**src/rtl/mbist_pkg.sv**
```systemverilog
// Shared March C- definitions: element indices, controller states and per-element op table.
package mbist_pkg;

  localparam int unsigned EW = 3;

  typedef logic [EW-1:0] elem_t;

  localparam elem_t M0 = 3'd0;
  localparam elem_t M1 = 3'd1;
  localparam elem_t M2 = 3'd2;
  localparam elem_t M3 = 3'd3;
  localparam elem_t M4 = 3'd4;
  localparam elem_t M5 = 3'd5;

  typedef enum logic [1:0] {
    ST_IDLE  = 2'd0,
    ST_RUN   = 2'd1,
    ST_DRAIN = 2'd2,
    ST_DONE  = 2'd3
  } state_t;

  typedef struct packed {
    logic dir_down;  // address sweep wcount-1 -> 0
    logic has_rd;    // element starts with a read
    logic has_wr;    // element ends with a write
    logic rd_ones;   // read expects D1
    logic wr_ones;   // write stores D1
  } elem_cfg_t;

  // Indexed by element; entries 6 and 7 are unreachable.
  localparam elem_cfg_t ELEM_CFG [8] = '{
    '{dir_down: 1'b0, has_rd: 1'b0, has_wr: 1'b1, rd_ones: 1'b0, wr_ones: 1'b0},
    '{dir_down: 1'b0, has_rd: 1'b1, has_wr: 1'b1, rd_ones: 1'b0, wr_ones: 1'b1},
    '{dir_down: 1'b0, has_rd: 1'b1, has_wr: 1'b1, rd_ones: 1'b1, wr_ones: 1'b0},
    '{dir_down: 1'b1, has_rd: 1'b1, has_wr: 1'b1, rd_ones: 1'b0, wr_ones: 1'b1},
    '{dir_down: 1'b1, has_rd: 1'b1, has_wr: 1'b1, rd_ones: 1'b1, wr_ones: 1'b0},
    '{dir_down: 1'b0, has_rd: 1'b1, has_wr: 1'b0, rd_ones: 1'b0, wr_ones: 1'b0},
    '{dir_down: 1'b0, has_rd: 1'b0, has_wr: 1'b0, rd_ones: 1'b0, wr_ones: 1'b0},
    '{dir_down: 1'b0, has_rd: 1'b0, has_wr: 1'b0, rd_ones: 1'b0, wr_ones: 1'b0}
  };

endpackage

```
**src/rtl/mbist_cmp_pipe.sv**
```systemverilog
// Read-latency delay line that aligns expected data with RAM dataout, compares it,
// and keeps a sticky fail flag, saturating miscompare count and first-failure capture.
module mbist_cmp_pipe
  import mbist_pkg::*;
#(
  parameter int unsigned AW     = 8,
  parameter int unsigned DW     = 4,
  parameter int unsigned RD_LAT = 2
) (
  input  logic          clk,
  input  logic          rst,
  input  logic          clr,
  input  logic          in_valid,
  input  logic [DW-1:0] in_expected,
  input  logic [AW-1:0] in_addr,
  input  elem_t         in_elem,
  input  logic [DW-1:0] rd_data,
  output logic          fail,
  output logic [15:0]   fail_count,
  output logic [AW-1:0] fail_addr,
  output elem_t         fail_element,
  output logic [DW-1:0] fail_expected,
  output logic [DW-1:0] fail_actual
);

  logic [RD_LAT-1:0] vld_q, vld_d;
  logic [DW-1:0]     exp_q  [RD_LAT];
  logic [DW-1:0]     exp_d  [RD_LAT];
  logic [AW-1:0]     addr_q [RD_LAT];
  logic [AW-1:0]     addr_d [RD_LAT];
  elem_t             elem_q [RD_LAT];
  elem_t             elem_d [RD_LAT];

  logic          fail_q, fail_d;
  logic [15:0]   fail_count_q, fail_count_d;
  logic [AW-1:0] fail_addr_q, fail_addr_d;
  elem_t         fail_element_q, fail_element_d;
  logic [DW-1:0] fail_expected_q, fail_expected_d;
  logic [DW-1:0] fail_actual_q, fail_actual_d;
  logic          mis_c;

  // Delay line: stage 0 holds the read the RAM is sampling this cycle.
  always_comb begin
    vld_d     = {vld_q[RD_LAT-2:0], in_valid};
    exp_d[0]  = in_expected;
    addr_d[0] = in_addr;
    elem_d[0] = in_elem;
    for (int i = 1; i < RD_LAT; i++) begin
      exp_d[i]  = exp_q[i-1];
      addr_d[i] = addr_q[i-1];
      elem_d[i] = elem_q[i-1];
    end
  end

  assign mis_c = vld_q[RD_LAT-1] && (rd_data != exp_q[RD_LAT-1]);

  always_comb begin
    fail_d          = fail_q;
    fail_count_d    = fail_count_q;
    fail_addr_d     = fail_addr_q;
    fail_element_d  = fail_element_q;
    fail_expected_d = fail_expected_q;
    fail_actual_d   = fail_actual_q;
    if (clr) begin
      fail_d          = 1'b0;
      fail_count_d    = '0;
      fail_addr_d     = '0;
      fail_element_d  = '0;
      fail_expected_d = '0;
      fail_actual_d   = '0;
    end else if (mis_c) begin
      fail_d = 1'b1;
      if (fail_count_q != 16'hFFFF) fail_count_d = fail_count_q + 16'd1;
      if (!fail_q) begin
        fail_addr_d     = addr_q[RD_LAT-1];
        fail_element_d  = elem_q[RD_LAT-1];
        fail_expected_d = exp_q[RD_LAT-1];
        fail_actual_d   = rd_data;
      end
    end
  end

  always_ff @(posedge clk or posedge rst) begin
    if (rst) begin
      vld_q <= '0;
      for (int i = 0; i < RD_LAT; i++) begin
        exp_q[i]  <= '0;
        addr_q[i] <= '0;
        elem_q[i] <= '0;
      end
      fail_q          <= 1'b0;
      fail_count_q    <= '0;
      fail_addr_q     <= '0;
      fail_element_q  <= '0;
      fail_expected_q <= '0;
      fail_actual_q   <= '0;
    end else begin
      vld_q <= vld_d;
      for (int i = 0; i < RD_LAT; i++) begin
        exp_q[i]  <= exp_d[i];
        addr_q[i] <= addr_d[i];
        elem_q[i] <= elem_d[i];
      end
      fail_q          <= fail_d;
      fail_count_q    <= fail_count_d;
      fail_addr_q     <= fail_addr_d;
      fail_element_q  <= fail_element_d;
      fail_expected_q <= fail_expected_d;
      fail_actual_q   <= fail_actual_d;
    end
  end

  assign fail          = fail_q;
  assign fail_count    = fail_count_q;
  assign fail_addr     = fail_addr_q;
  assign fail_element  = fail_element_q;
  assign fail_expected = fail_expected_q;
  assign fail_actual   = fail_actual_q;

endmodule

```
**src/rtl/mbist_march_ctrl.sv**
```systemverilog
// March C- MBIST engine for single_port_ram: one registered RAM op per clock,
// read checking through mbist_cmp_pipe, pass/fail with first-failure capture.
module mbist_march_ctrl
  import mbist_pkg::*;
#(
  parameter int unsigned wcount  = 256,
  parameter int unsigned wlength = 4,
  parameter int unsigned RD_LAT  = 2
) (
  input  logic                      clk,
  input  logic                      rst,
  input  logic                      start,
  output logic [$clog2(wcount)-1:0] sram_addr,
  output logic [wlength-1:0]        sram_datain,
  output logic                      sram_we,
  input  logic [wlength-1:0]        sram_dataout,
  output logic                      busy,
  output logic                      done,
  output logic                      fail,
  output logic [15:0]               fail_count,
  output logic [$clog2(wcount)-1:0] fail_addr,
  output logic [2:0]                fail_element,
  output logic [wlength-1:0]        fail_expected,
  output logic [wlength-1:0]        fail_actual
);

  localparam int unsigned AW  = $clog2(wcount);
  localparam int unsigned DCW = (RD_LAT > 1) ? $clog2(RD_LAT) : 1;
  localparam logic [AW-1:0] ADDR_LAST = AW'(wcount - 1);

  state_t               state_q, state_d;
  elem_t                elem_q, elem_d;
  logic                 phase_q, phase_d;
  logic [AW-1:0]        addr_q, addr_d;
  logic                 we_q, we_d;
  logic [wlength-1:0]   datain_q, datain_d;
  logic                 rd_q, rd_d;
  logic [wlength-1:0]   exp_q, exp_d;
  logic [DCW-1:0]       drain_q, drain_d;
  logic                 busy_q, busy_d;
  logic                 done_q, done_d;
  logic                 start_acc_c;
  logic                 term_c;

  // Terminal address depends on the sweep direction of the current element.
  assign term_c = ELEM_CFG[elem_q].dir_down ? (addr_q == '0) : (addr_q == ADDR_LAST);

  always_comb begin
    state_d     = state_q;
    elem_d      = elem_q;
    phase_d     = phase_q;
    addr_d      = addr_q;
    drain_d     = drain_q;
    start_acc_c = 1'b0;
    we_d        = 1'b0;
    datain_d    = '0;
    rd_d        = 1'b0;
    exp_d       = '0;

    case (state_q)
      ST_IDLE, ST_DONE: begin
        if (start) begin
          start_acc_c = 1'b1;
          state_d     = ST_RUN;
          elem_d      = M0;
          phase_d     = 1'b0;
          addr_d      = '0;
        end
      end
      ST_RUN: begin
        if (!phase_q && ELEM_CFG[elem_q].has_rd && ELEM_CFG[elem_q].has_wr) begin
          phase_d = 1'b1;
        end else begin
          phase_d = 1'b0;
          if (!term_c) begin
            addr_d = ELEM_CFG[elem_q].dir_down ? AW'(addr_q - 1'b1) : AW'(addr_q + 1'b1);
          end else if (elem_q == M5) begin
            state_d = ST_DRAIN;
            drain_d = '0;
          end else begin
            elem_d = elem_t'(elem_q + 3'd1);
            addr_d = ELEM_CFG[elem_d].dir_down ? ADDR_LAST : '0;
          end
        end
      end
      ST_DRAIN: begin
        if (drain_q == DCW'(RD_LAT - 1)) state_d = ST_DONE;
        else                             drain_d = DCW'(drain_q + 1'b1);
      end
      default: state_d = ST_IDLE;
    endcase

    // Op to drive next cycle, decoded from the next position.
    if (state_d == ST_RUN) begin
      we_d     = phase_d || !ELEM_CFG[elem_d].has_rd;
      rd_d     = !we_d;
      datain_d = we_d ? {wlength{ELEM_CFG[elem_d].wr_ones}} : '0;
      exp_d    = {wlength{ELEM_CFG[elem_d].rd_ones}};
    end

    busy_d = (state_d == ST_RUN) || (state_d == ST_DRAIN);
    done_d = (state_d == ST_DONE);
  end

  always_ff @(posedge clk or posedge rst) begin
    if (rst) begin
      state_q  <= ST_IDLE;
      elem_q   <= M0;
      phase_q  <= 1'b0;
      addr_q   <= '0;
      we_q     <= 1'b0;
      datain_q <= '0;
      rd_q     <= 1'b0;
      exp_q    <= '0;
      drain_q  <= '0;
      busy_q   <= 1'b0;
      done_q   <= 1'b0;
    end else begin
      state_q  <= state_d;
      elem_q   <= elem_d;
      phase_q  <= phase_d;
      addr_q   <= addr_d;
      we_q     <= we_d;
      datain_q <= datain_d;
      rd_q     <= rd_d;
      exp_q    <= exp_d;
      drain_q  <= drain_d;
      busy_q   <= busy_d;
      done_q   <= done_d;
    end
  end

  assign sram_addr   = addr_q;
  assign sram_we     = we_q;
  assign sram_datain = datain_q;
  assign busy        = busy_q;
  assign done        = done_q;

  mbist_cmp_pipe #(
    .AW     (AW),
    .DW     (wlength),
    .RD_LAT (RD_LAT)
  ) u_cmp_pipe (
    .clk           (clk),
    .rst           (rst),
    .clr           (start_acc_c),
    .in_valid      (rd_q),
    .in_expected   (exp_q),
    .in_addr       (addr_q),
    .in_elem       (elem_q),
    .rd_data       (sram_dataout),
    .fail          (fail),
    .fail_count    (fail_count),
    .fail_addr     (fail_addr),
    .fail_element  (fail_element),
    .fail_expected (fail_expected),
    .fail_actual   (fail_actual)
  );

endmodule

```
**config.mk**
```make
export PLATFORM = ihp-sg13g2
export DESIGN_NAME = mbist_march_ctrl
export DESIGN_NICKNAME = d
export VERILOG_FILES = /design/src/rtl/mbist_pkg.sv /design/src/rtl/mbist_cmp_pipe.sv /design/src/rtl/mbist_march_ctrl.sv
export SDC_FILE = /design/constraint.sdc
export NUM_CORES = 1
export LEC_CHECK = 0
export ABC_AREA = 1
export BUFFER_PORTS_ARGS = -buffer_cell sg13g2_buf_2
export CAP_MARGIN = 20
export CORE_MARGIN = 30
export CORE_UTILIZATION = 60
export CTS_CLUSTER_SIZE = 5
export DETAILED_ROUTE_END_ITERATION = 10
export PLACE_DENSITY_LB_ADDON = 0.2
export SETUP_SLACK_MARGIN = 0.5
export SLEW_MARGIN = 15
export SYNTH_ARGS = -nofsm -noshare
export SYNTH_HDL_FRONTEND = slang
export SYNTH_SLANG_ARGS = --single-unit
export TNS_END_PERCENT = 50
```
**constraint.sdc**
```tcl
create_clock -name clk -period 5.8 [get_ports clk]
set_input_delay 1.16 -clock clk [delete_from_list [all_inputs] [get_ports clk]]
set_output_delay 1.16 -clock clk [all_outputs]
set_load 0.02 [all_outputs]
```
# ---- Word-level counts from Yosys, hierarchy flattened
# Memory sizes are Yosys's and may differ from the RTL's.
# Cells that the tools add are included.
dict set report classes {
  bitwise_logic 3
  n_lt_le_gt_ge 3
  add_sub_neg 5
  multipliers 0
  reduce_logical 19
  muxes 57
  shifts 0
  n_eq_ne 16
  n_div 0
}
# cell count
set op_table {}
lappend op_table {{$mux 8} 9}
lappend op_table {{$mux 16} 3}
lappend op_table {{$mux 4} 11}
lappend op_table {{$mux 3} 7}
lappend op_table {{$mux 5} 4}
lappend op_table {{$add 16x1->16 const B} 1}
lappend op_table {{$ne 16x16->1 const B} 1}
lappend op_table {{$pmux 8 s2} 1}
lappend op_table {{$mux 1} 13}
lappend op_table {{$ge 4x4->1 const B} 3}
lappend op_table {{$not 3->4} 3}
lappend op_table {{$mux 2} 5}
lappend op_table {{$ne 2x2->1 const B} 5}
lappend op_table {{$add 8x1->8 const B} 1}
lappend op_table {{$eq 2x2->1 const B} 4}
lappend op_table {{$eq 8x8->1 const B} 1}
lappend op_table {{$logic_not 8->1} 1}
lappend op_table {{$reduce_and 4->1} 2}
lappend op_table {{$reduce_bool 2->1} 4}
lappend op_table {{$sub 8x1->8 const B} 1}
lappend op_table {{$pmux 2 s3} 1}
lappend op_table {{$pmux 3 s2} 1}
lappend op_table {{$eq 2x1->1 const B} 2}
lappend op_table {{$ne 4x4->1} 1}
lappend op_table {{other kinds (11)} 18}
dict set report totals {
  in_bits 7
  regBits 95
  rom_bits 120
  mem_bits_rw 0
  latchBits 0
  mem_count 3
}
# name depth word_bits read_ports rd_clocked_by_memory_dff wr line
set mem_list {}
lappend mem_list {{(no name shown)} 8 5 1 0 0 mbist_march_ctrl.sv:98} ;# exp_d = {wlength{ELEM_CFG[elem_d].rd_ones}};
lappend mem_list {{(no name shown)} 8 5 1 0 0 mbist_march_ctrl.sv:82} ;# addr_d = ELEM_CFG[elem_d].dir_down ? ADDR_LAST : '0;
lappend mem_list {{(no name shown)} 8 5 1 0 0 mbist_march_ctrl.sv:76} ;# addr_d = ELEM_CFG[elem_q].dir_down ? AW'(addr_q - 1'b1) : AW'(addr_q + 1'b1);

# ---- Logic depth before layout (Yosys ltp)
# Gate-level depths: netlist of run 1.
dict set report logic_depth {
  word_depth 16
  mapped_depth 16
  ltp_nobuf 15
}

# ---- By module
# Synthesis of run 1 repeated with hierarchy kept, for this count alone.
dict set report hier_totals {
  hier_cells 433
  hier_area_um2 7290.2
}
# module cells_each area_each_um2 seq_area_each_um2 n_inst
set by_module_without_submodules {}
lappend by_module_without_submodules {mbist_cmp_pipe 243 4810.0 3331.2 1}
lappend by_module_without_submodules {mbist_march_ctrl 190 2480.2 1028.8 1}

# ---- Worst setup path after synthesis of run 1
# Ideal clock, no wire load.
dict set report synth_timing {
  kind {input port to flip-flop}
  from {input port start}
  to {register u_cmp_pipe.fail_count_q[11], in the netlist u_cmp_pipe.fail_count[11]}
  path_stages 11
  setup_slack_ns 3.657
  required_time_ns 5.679
  path_buffers 0
  arrival_ns 2.022
  cell_sequence {inv_1 -> nor2_2 -> inv_1 -> nand2_1 -> inv_1 -> nand4_1 -> nand2_2 -> nor2_1 -> and2_1 -> nor2_1 -> nor2_1}
}
dict set report synth_via {
  elab_chain_cells 4
}
# element line
set synth_rtl {}
lappend synth_rtl {{start, declared} mbist_march_ctrl.sv:12} ;# input logic start,
lappend synth_rtl {{$mux 1 *} mbist_march_ctrl.sv:62} ;# if (start) begin
lappend synth_rtl {{$mux 1 *} mbist_march_ctrl.sv:60} ;# case (state_q)
lappend synth_rtl {{$reduce_bool 2->1 (no source line)} n/a}
lappend synth_rtl {{$reduce_and 2->1 (no source line)} n/a}
lappend synth_rtl {{end signal, assigned} mbist_cmp_pipe.sv:105} ;# fail_count_q <= fail_count_d;
lappend synth_rtl {{end, declared} mbist_cmp_pipe.sv:35} ;# logic [15:0] fail_count_q, fail_count_d;
# Mark *: on every way between the ends. The rest lies on a longest branch, timed or not.
# A chain may end at the register's enable or synchronous reset.

# ---- Worst setup path in the final report of run 1
dict set report layout_timing {
  from {input port start}
  to {register u_cmp_pipe.fail_count_q[7], in the netlist u_cmp_pipe.fail_count[7]}
}
# The elaborated chain is that of the path after synthesis.

==> impl_summary.txt, run 1 <==
----------------------------------------------------
[CTS]
  Num CTS Buffers ... 17
  Clock-pin slew reported for the worst setup and hold paths after clock tree synthesis ... ~0.03 ns
  Clock net sink count ... 80
  Latest clock arrival within the worst-skew pair ... around 0.34 ns
  Maximum clock insertion buffer count ... 2
  TritonCTS clock tree ... done
  CTS Root Buffer Type ... buf_4
  CTS hold repair buffers ... 0
  Number of buffers added for setup after CTS ... 0
  Quantity of gates resized following cts ... 0
  Number of levels the H-tree was split into ... 4

[Synthesis]
  Cell type with the highest aggregate area in the netlist ... dfrbpq_1
  Number of instances in the synthesized netlist ... approximately 400
  Syn_nets ... between 300 and 400
  Proportion of netlist area held by the largest area contributor ... approximately 61%
  Number of warnings reported in the yosys synthesis log ... 1
  Most used flip-flop cell after synthesis ... dfrbpq_1
  Top area cells in the synthesized netlist ... dfrbpq_1, nand2_1, o21ai_1, inv_1, nand3_1
  Most numerous cell types in the synthesized netlist ... dfrbpq_1, nand2_1, inv_1, o21ai_1, nand3_1
  Synthesized area per cell ... ~16 sq um
  Number of distinct library cells after synthesis ... 24
  Proportion of synthesized chip area in sequential cells ... about three fifths
  Count leader, synth ... dfrbpq_1
  Cell area after synthesis ... 6440 sq um
  Number of register bits inferred by synthesis ... 80

[GRT]
  Metal4 Use GR ... 0%
  Number of global-route vias before repair ... 2602
  Global route overflow ... 0
  Routing layer with the top usage in global route ... Metal2
  Maximum number of pins on one net before global-route repair ... 17
  Global routing Metal2 resource utilization ... approximately 14%
  Global-route wire length before repair ... roughly 16 mm
  Metal3 usage ... slightly above 8%
  Total track usage ... approximately 5.4%
  Initial antenna violation count ... 0

[STA]
  Crit share post-route ... ~38%
  Max-slew violations ... 0
  Peak Freq ... between 400 and 500 MHz
  Final Hold Vio Count ... 0
  Setup-violating endpoint count in the final report ... 0
  Headroom to the max-slew limit ... between 80% and 90%
  Clock skew after layout ... 0.00827 ns
  Unrepaired setup endpoints after global routing ... no
  Total negative slack ... 0 ns
  Pins over their fanout limit ... 1
  Time the worst path needs with I/O delays and setup ... ~2.2 ns
  Worst-Margin Slew ... around 0.39 ns
  Worst path setup slack after routing ... between 3 and 4 ns

[Placed design]
  IO buf count ... 57
  Worst slack after detailed placement ... 3.27 ns
  DP HPWL ... between 8 and 9 mm
  Final weighted congestion of routability-driven global placement ... approximately 0.50
  Total cell area at the placement stage ... 6950 sq um

[Route]
  Remaining DRCs ... 0
  Vias per inst ... around 5.7
  Iteration count of the initial detailed-routing pass ... 4
  Routed wire per std cell ... around 22 um
  1st-iter DRT viols ... around 180
  Total via count in the routed design ... between 2000 and 3000
  Total Wirelength ... roughly 10 mm
  Final ANT Viol Nets ... 0

[Setup path]
  Required arrival time at the worst endpoint ... about 6.0 ns
  Crit-path max FO ... 8
  Maximum single-stage delay on the critical path ... between 0.15 and 0.2 ns
  Arrival time at the worst endpoint ... roughly 2.4 ns
  Worst setup path end ... u_cmp_pipe.fail_count[7]
  Worst reg-to-reg path cell count ... 11
  R2r setup slk ... just over 4 ns
  Category of the worst setup path launch point ... input pin
  Worst reg2reg startpoint ... elem_q[1]
  Critical Path Slowest Stage Cell ... nor2_2
  Worst setup path start ... start
  Critical Path Most Common Cell ... inv_1
  CP endpoint kind ... flop
  R2R Path End ... sram_addr[4]
  Category of the critical setup timing path ... in -> reg
  Cell breakdown of the critical path ... buf_2 -> inv_1 -> nor2_2 -> inv_1 -> buf_1 -> nand2_1 -> inv_1 -> nand4_1 -> nand2_2 -> nor2_2 -> buf_1 -> nand3_1 -> o21ai_1

[Power]
  Internal power ... 1.16 mW
  Part of the power in the clock network ... a little under a quarter
  Peak VDD IR ... approximately 2.1 mV
  Static leakage power ... ~240 nW
  Net switching power ... approximately 0.34 mW
  Sequential cell fraction of total power ... 59.8%
  Power share of the combinational group ... approximately 18%
  Power density over cell area ... 204 nW/um^2
  Total power after layout ... about 1.5 mW
  Switching power share of the total ... 22.6%

[Finish]
  Sequential cell area ... approximately 3900 sq um
  Antenna diodes ... 0
  Nets@finish ... between 400 and 500
  Final-layout fill cell count ... between 400 and 500
  Area used by multi-input combinational logic ... 2020 sq um
  P&R area growth vs syn ... 14.1%
  Design area ... between 7000 and 8000 sq um
  Share of post-route cells with drive strength above 1 ... between 10% and 20%

[Die]
  Row cnt ... 27
  Die H ... 164 um
  Starting Density ... approximately three fifths
  Number of top-level design ports ... between 50 and 60
  Die X ... 164 um
  Standard cell core area ... 10500 sq um
  Die Outline Area ... around 27000 sq um
  Total number of tap cells ... 0

[Flow run]
  Max-cap check violation count ... 0

[Worst hold path]
  Class of the most critical hold timing path ... reg -> reg

[Run status]
  Status ... finished with violations
  Failing checks ... max-fanout violations

----------------------------------------------------
[cells by family after synthesis]
group                  synth area share, %
flip-flops                            60.9
buffers and inverters                 7.75
AO/OA/AOI/OAI                         9.19
AND/OR/NAND/NOR                       19.7
XOR/XNOR                              2.48
[flip-flops by register name, summed over array words and instances (netlist names), 2 cells and up]
name,cells
u_cmp_pipe.vld_q,2
state_q,2
u_cmp_pipe.elem_q,3
sram_addr,8
elem_q,3
u_cmp_pipe.fail_count,16
u_cmp_pipe.elem_d,3
u_cmp_pipe.fail_actual,4
u_cmp_pipe.addr_d,8
u_cmp_pipe.addr_q,8
u_cmp_pipe.fail_addr,8
u_cmp_pipe.fail_element,3
[cells in the final DEF (no fill, tap or decap), types with 3 or more instances in the layout]
cell	n
xnor2_1	7
a21o_1	3
inv_1	64
buf_1	18
nand2_1	70
buf_2	57
a21oi_1	13
and2_1	3
nand3_1	26
dfrbpq_1	80
nor2_1	23
nor3_1	6
buf_8	16
nor2_2	7
xor2_1	4
o21ai_1	42
nor2b_1	3
nand4_1	5
a22oi_1	5
nand2_2	6
[worst min-delay path by stage]
stage | to | slack (ns) | from | cells after the start
CTS | u_cmp_pipe.addr_q[4] | 0.19 | u_cmp_pipe.addr_d[4] | 0
finish | u_cmp_pipe.elem_q[0] | 0.19 | u_cmp_pipe.elem_d[0] | 0
global route | u_cmp_pipe.addr_q[0] | 0.17 | u_cmp_pipe.addr_d[0] | 0
global placement | u_cmp_pipe.addr_q[4] | 0.18 | u_cmp_pipe.addr_d[4] | 0
floorplan | u_cmp_pipe.addr_q[0] | 0.18 | u_cmp_pipe.addr_d[0] | 0
detailed placement | u_cmp_pipe.addr_q[4] | 0.18 | u_cmp_pipe.addr_d[4] | 0
[routing by layer]
metal,vias up,wire (um)
Metal1,1453,-
Metal3,34,4300
Metal5,-,0
Metal4,0,165
Metal2,1150,5810
[critical path, delay by kind of cell]
family	cells	cell delay, ns
compound gates	1	0.05
buf+inv	6	0.59
simple gates	6	0.60
[power groups by stage]
stage | clock (mW) | sequential (mW) | combinational [mW]
after detailed placement | 0 | 0.903 | 0.266
final | 0.338 | 0.895 | 0.263
after global routing | 0.365 | 0.901 | 0.298
after CTS | 0.345 | 0.895 | 0.268
after global placement | 0 | 0.901 | 0.261
after floorplan | 0 | 0.913 | 0.170
[layout make-up]
type                            count  share of cell area (%)
Sequential cell                    80                    53.4
Multi-Input combinational cell    228                    27.5
Timing Repair Buffer               75                    8.82
Clock buffer                       17                    5.34
Inverter                           66                    4.99
[stage by stage]
| stage | cells | utilization (%) | hold WS (ns) |
|---|---|---|---|
| final | 466 | 69.7 | 0.186 |
| after global routing | 466 | 69.7 | 0.168 |
| after CTS | 466 | 69.7 | 0.192 |
| after detailed placement | 449 | 66.0 | 0.184 |
| after global placement | 449 | 66.0 | 0.184 |
| after floorplan | 392 | - | 0.184 |
Note: power is estimated with default switching activity, not from simulation.
==> run 2, diff against run 1 <==
--- a/config.mk
+++ b/config.mk
@@ -9,7 +9,7 @@
 export BUFFER_PORTS_ARGS = -buffer_cell sg13g2_buf_2
 export CAP_MARGIN = 20
 export CORE_MARGIN = 30
-export CORE_UTILIZATION = 60
+export CORE_UTILIZATION = 51
 export CTS_CLUSTER_SIZE = 5
 export DETAILED_ROUTE_END_ITERATION = 10
 export PLACE_DENSITY_LB_ADDON = 0.2
==> constraint.sdc (replaced) <==
create_clock -name clk -period 2 [get_ports clk]
set_input_delay 0.4 -clock clk [delete_from_list [all_inputs] [get_ports clk]]
set_output_delay 0.4 -clock clk [all_outputs]
set_load 0.02 [all_outputs]
==> run 2 against run 1 <==
Against the previous run: the run still ends with max-fanout violations unresolved; clock skew fell by 0.0050 ns; critical path depth rose by 4; die area increased by 11%; largest power group unchanged; core utilization shrank 5.2 points; global-route usage down 0.10 points; total power rose to 3.0 times the previous value; worst hold slack better by 0.0056 ns; register-to-register slack got worse by 3.6 ns; clock-buffer cell count is the same.
==> impl_summary.txt, run 2 (synthesis results as in run 1) <==
----------------------------------------------------
[STA]
  Time the worst path needs with I/O delays and setup ... between 1.5 and 2 ns
  Final Hold Vio Count ... 0 (unchanged)
  Pins over their fanout limit ... 1 (unchanged)
  Max-slew violations ... 0 (unchanged)
  Total negative slack ... 0 ns (unchanged)
  Worst-Margin Slew ... 0.239 ns (was 0.388 ns)
  Setup-violating endpoint count in the final report ... 0 (unchanged)
  Headroom to the max-slew limit ... 90.5% (was 84.5%)
  Crit share post-route ... between 70% and 80%
  Unrepaired setup endpoints after global routing ... yes (was no)
  Clock skew after layout ... 0.00323 ns (was 0.00827 ns)
  Peak Freq ... roughly 640 MHz

[Route]
  Metal2 layer wirelength in the final routing ... 6.67 mm (was 5.81 mm)
  Total Wirelength ... 11.9 mm (was 10.3 mm)
  Total via count in the routed design ... 2910 (was 2637)
  Remaining DRCs ... 0 (unchanged)
  Iteration count of the initial detailed-routing pass ... 4 (unchanged)
  Wire length on Metal4 ... 478 um (was 165 um)
  Routed wire per std cell ... 23.3 um (was 22.0 um)
  Final ANT Viol Nets ... 0 (unchanged)
  Amount of wire on Metal3 after detailed routing ... 4.73 mm (was 4.30 mm)
  Vias per inst ... 5.72 (was 5.66)
  1st-iter DRT viols ... 177 (was 178)

[Setup path]
  Arrival time at the worst endpoint ... 1.77 ns (was 2.39 ns)
  Category of the worst setup path launch point ... flop (was input pin)
  Required arrival time at the worst endpoint ... 2.21 ns (was 6.00 ns)
  Category of the critical setup timing path ... reg -> reg (was in -> reg)
  CP endpoint kind ... flop (unchanged)
  Crit-path max FO ... 5 (was 8)

[Placed design]
  IO buf count ... 57 (unchanged)
  Final weighted congestion of routability-driven global placement ... 0.518 (was 0.498)
  DP HPWL ... 8.56 mm (was 8.07 mm)
  Total cell area at the placement stage ... 6960 sq um (was 6950 sq um)
  Placed insts ... 450 (was 449)

[Power]
  Static leakage power ... 330 nW (was 243 nW)
  Power density over cell area ... 571 nW/um^2 (was 204 nW/um^2)
  Peak VDD IR ... 5.65 mV (was 2.12 mV)
  Total power after layout ... 4.52 mW (was 1.50 mW)

[CTS]
  Number of levels the H-tree was split into ... 4 (unchanged)
  Maximum clock insertion buffer count ... 2 (unchanged)
  CTS Root Buffer Type ... buf_4 (unchanged)
  TritonCTS clock tree ... done (unchanged)
  Num CTS Buffers ... 17 (unchanged)
  Clock-pin slew reported for the worst setup and hold paths after clock tree synthesis ... 0.03 ns (about the same)
  Clock net sink count ... 80 (unchanged)
  Latest clock arrival within the worst-skew pair ... 0.33 ns (was 0.34 ns)
  CTS hold repair buffers ... 0 (unchanged)

[Finish]
  Final-layout fill cell count ... 566 (was 487)
  P&R area growth vs syn ... 22.9% (was 14.1%)
  Highest-count cells in the layout ignoring fill and taps ... dfrbpq_1, buf_2, nand2_1, inv_1, buf_1 (was dfrbpq_1, nand2_1, inv_1, buf_2, o21ai_1)
  Antenna diodes ... 0 (unchanged)
  Most common library cell in the layout ignoring fill and taps ... dfrbpq_1 (unchanged)
  Non-filler cells in the finished layout ... 509 (was 466)
  Nets@finish ... 518 (was 475)
  Design area ... 7910 sq um (was 7340 sq um)
  Share of post-route cells with drive strength above 1 ... 29.3% (was 19.1%)
  Flip-flop count of the largest register after layout ... 16 (unchanged)
  Final core utilization ... 64.5% (was 69.7%)

[Die]
  Starting Density ... 52.5% (was 61.1%)
  Die Outline Area ... 29700 sq um (was 26800 sq um)
  Die X ... 172 um (was 164 um)
  Standard cell core area ... 12300 sq um (was 10500 sq um)
  Number of top-level design ports ... 58 (unchanged)
  Die H ... 172 um (was 164 um)
  Total number of tap cells ... 0 (unchanged)
  Row cnt ... 29 (was 27)

[Worst hold path]
  Class of the most critical hold timing path ... reg -> reg (unchanged)

[Run status]
  Status ... finished with violations (unchanged)
  Failing checks ... max-fanout violations (unchanged)

[GRT]
  Global route overflow ... 0 (unchanged)
  Maximum number of pins on one net before global-route repair ... 17 (unchanged)
  Number of global-route vias before repair ... 2823 (was 2602)
  Initial antenna violation count ... 0 (unchanged)
  Global-route wire length before repair ... 17.6 mm (was 16.4 mm)
  Total track usage ... 5.32% (was 5.42%)

[Flow run]
  Max-cap check violation count ... 0 (unchanged)

----------------------------------------------------
-- run 2: changes by cell type in the layout (fill, tap and decap cells not counted), sizes merged --
cell	change
buf	+43
-- run 2: worst max-delay path, stage by stage (launching register included) --
cell and delay (ns):
dfrbpq_2 0.21, buf_2 0.11, nand2_2 0.08, nand2_2 0.07, nand4_1 0.16, buf_1 0.11
buf_1 0.06, buf_1 0.07, buf_1 0.07, buf_2 0.07, buf_1 0.06, buf_1 0.06
buf_1 0.06, buf_2 0.07, nand2_2 0.03, nand2_2 0.05, nand2_2 0.04, o21ai_1 0.04
-- run 2: what timing repair did --
action,CTS,global route
cloned,0,0
resized for setup,17,41
setup buffers,22,20
pin swaps,7,15
setup endpoints to repair,38,40
-- run 2: path summary, 6_finish.rpt --
| check | startpoint | end | slack, ns | cells past startpoint |
|---|---|---|---|---|
| min reg2reg | u_cmp_pipe.addr_d[6] | u_cmp_pipe.addr_q[6] | 0.19 | 0 |
| min | u_cmp_pipe.addr_d[6] | u_cmp_pipe.addr_q[6] | 0.19 | 0 |
| min in group asynchronous | rst | u_cmp_pipe.elem_d[0] | 0.32 | 2 |
| max in group asynchronous | rst | u_cmp_pipe.fail_count[6] | 1.15 | 4 |
| max | elem_q[2] | sram_addr[0] | 0.45 | 17 |
| max reg2reg | elem_q[2] | sram_addr[0] | 0.45 | 17 |
-- run 2: final cells by class --
cell class                      instances  area [sq um]  share of cell area (%)
Clock buffer                           17           392                    4.95
Inverter                               66           383                    4.84
Multi-Input combinational cell        228          2160                    27.3
Sequential cell                        80          3930                    49.7
Timing Repair Buffer                  118          1050                    13.2
-- run 2: layer usage --
metal   GRT usage [%]  part of all wire, %  vias up
Metal2           14.5                   56     1283
Metal3           7.48                   40       88
Metal4          0.169                  4.0        2
Metal1              -                    -     1537
Metal5              0                0.051        -
-- run 2: power breakdown --
part	switching [mW]	internal, mW	total [mW]
clock	0.379	0.602	0.981
combinational	0.587	0.348	0.935
sequential	0.0960	2.51	2.60
total	1.06	3.46	4.52
-- run 2: through the flow --
step	hold slack (ns)	setup slack, ns
2_1_floorplan	0.184	0.534
3_3_place_gp	0.184	0.314
3_5_place_dp	0.184	0.264
4_1_cts	0.190	0.491
5_1_grt	0.193	0.327
6_report	0.192	0.445
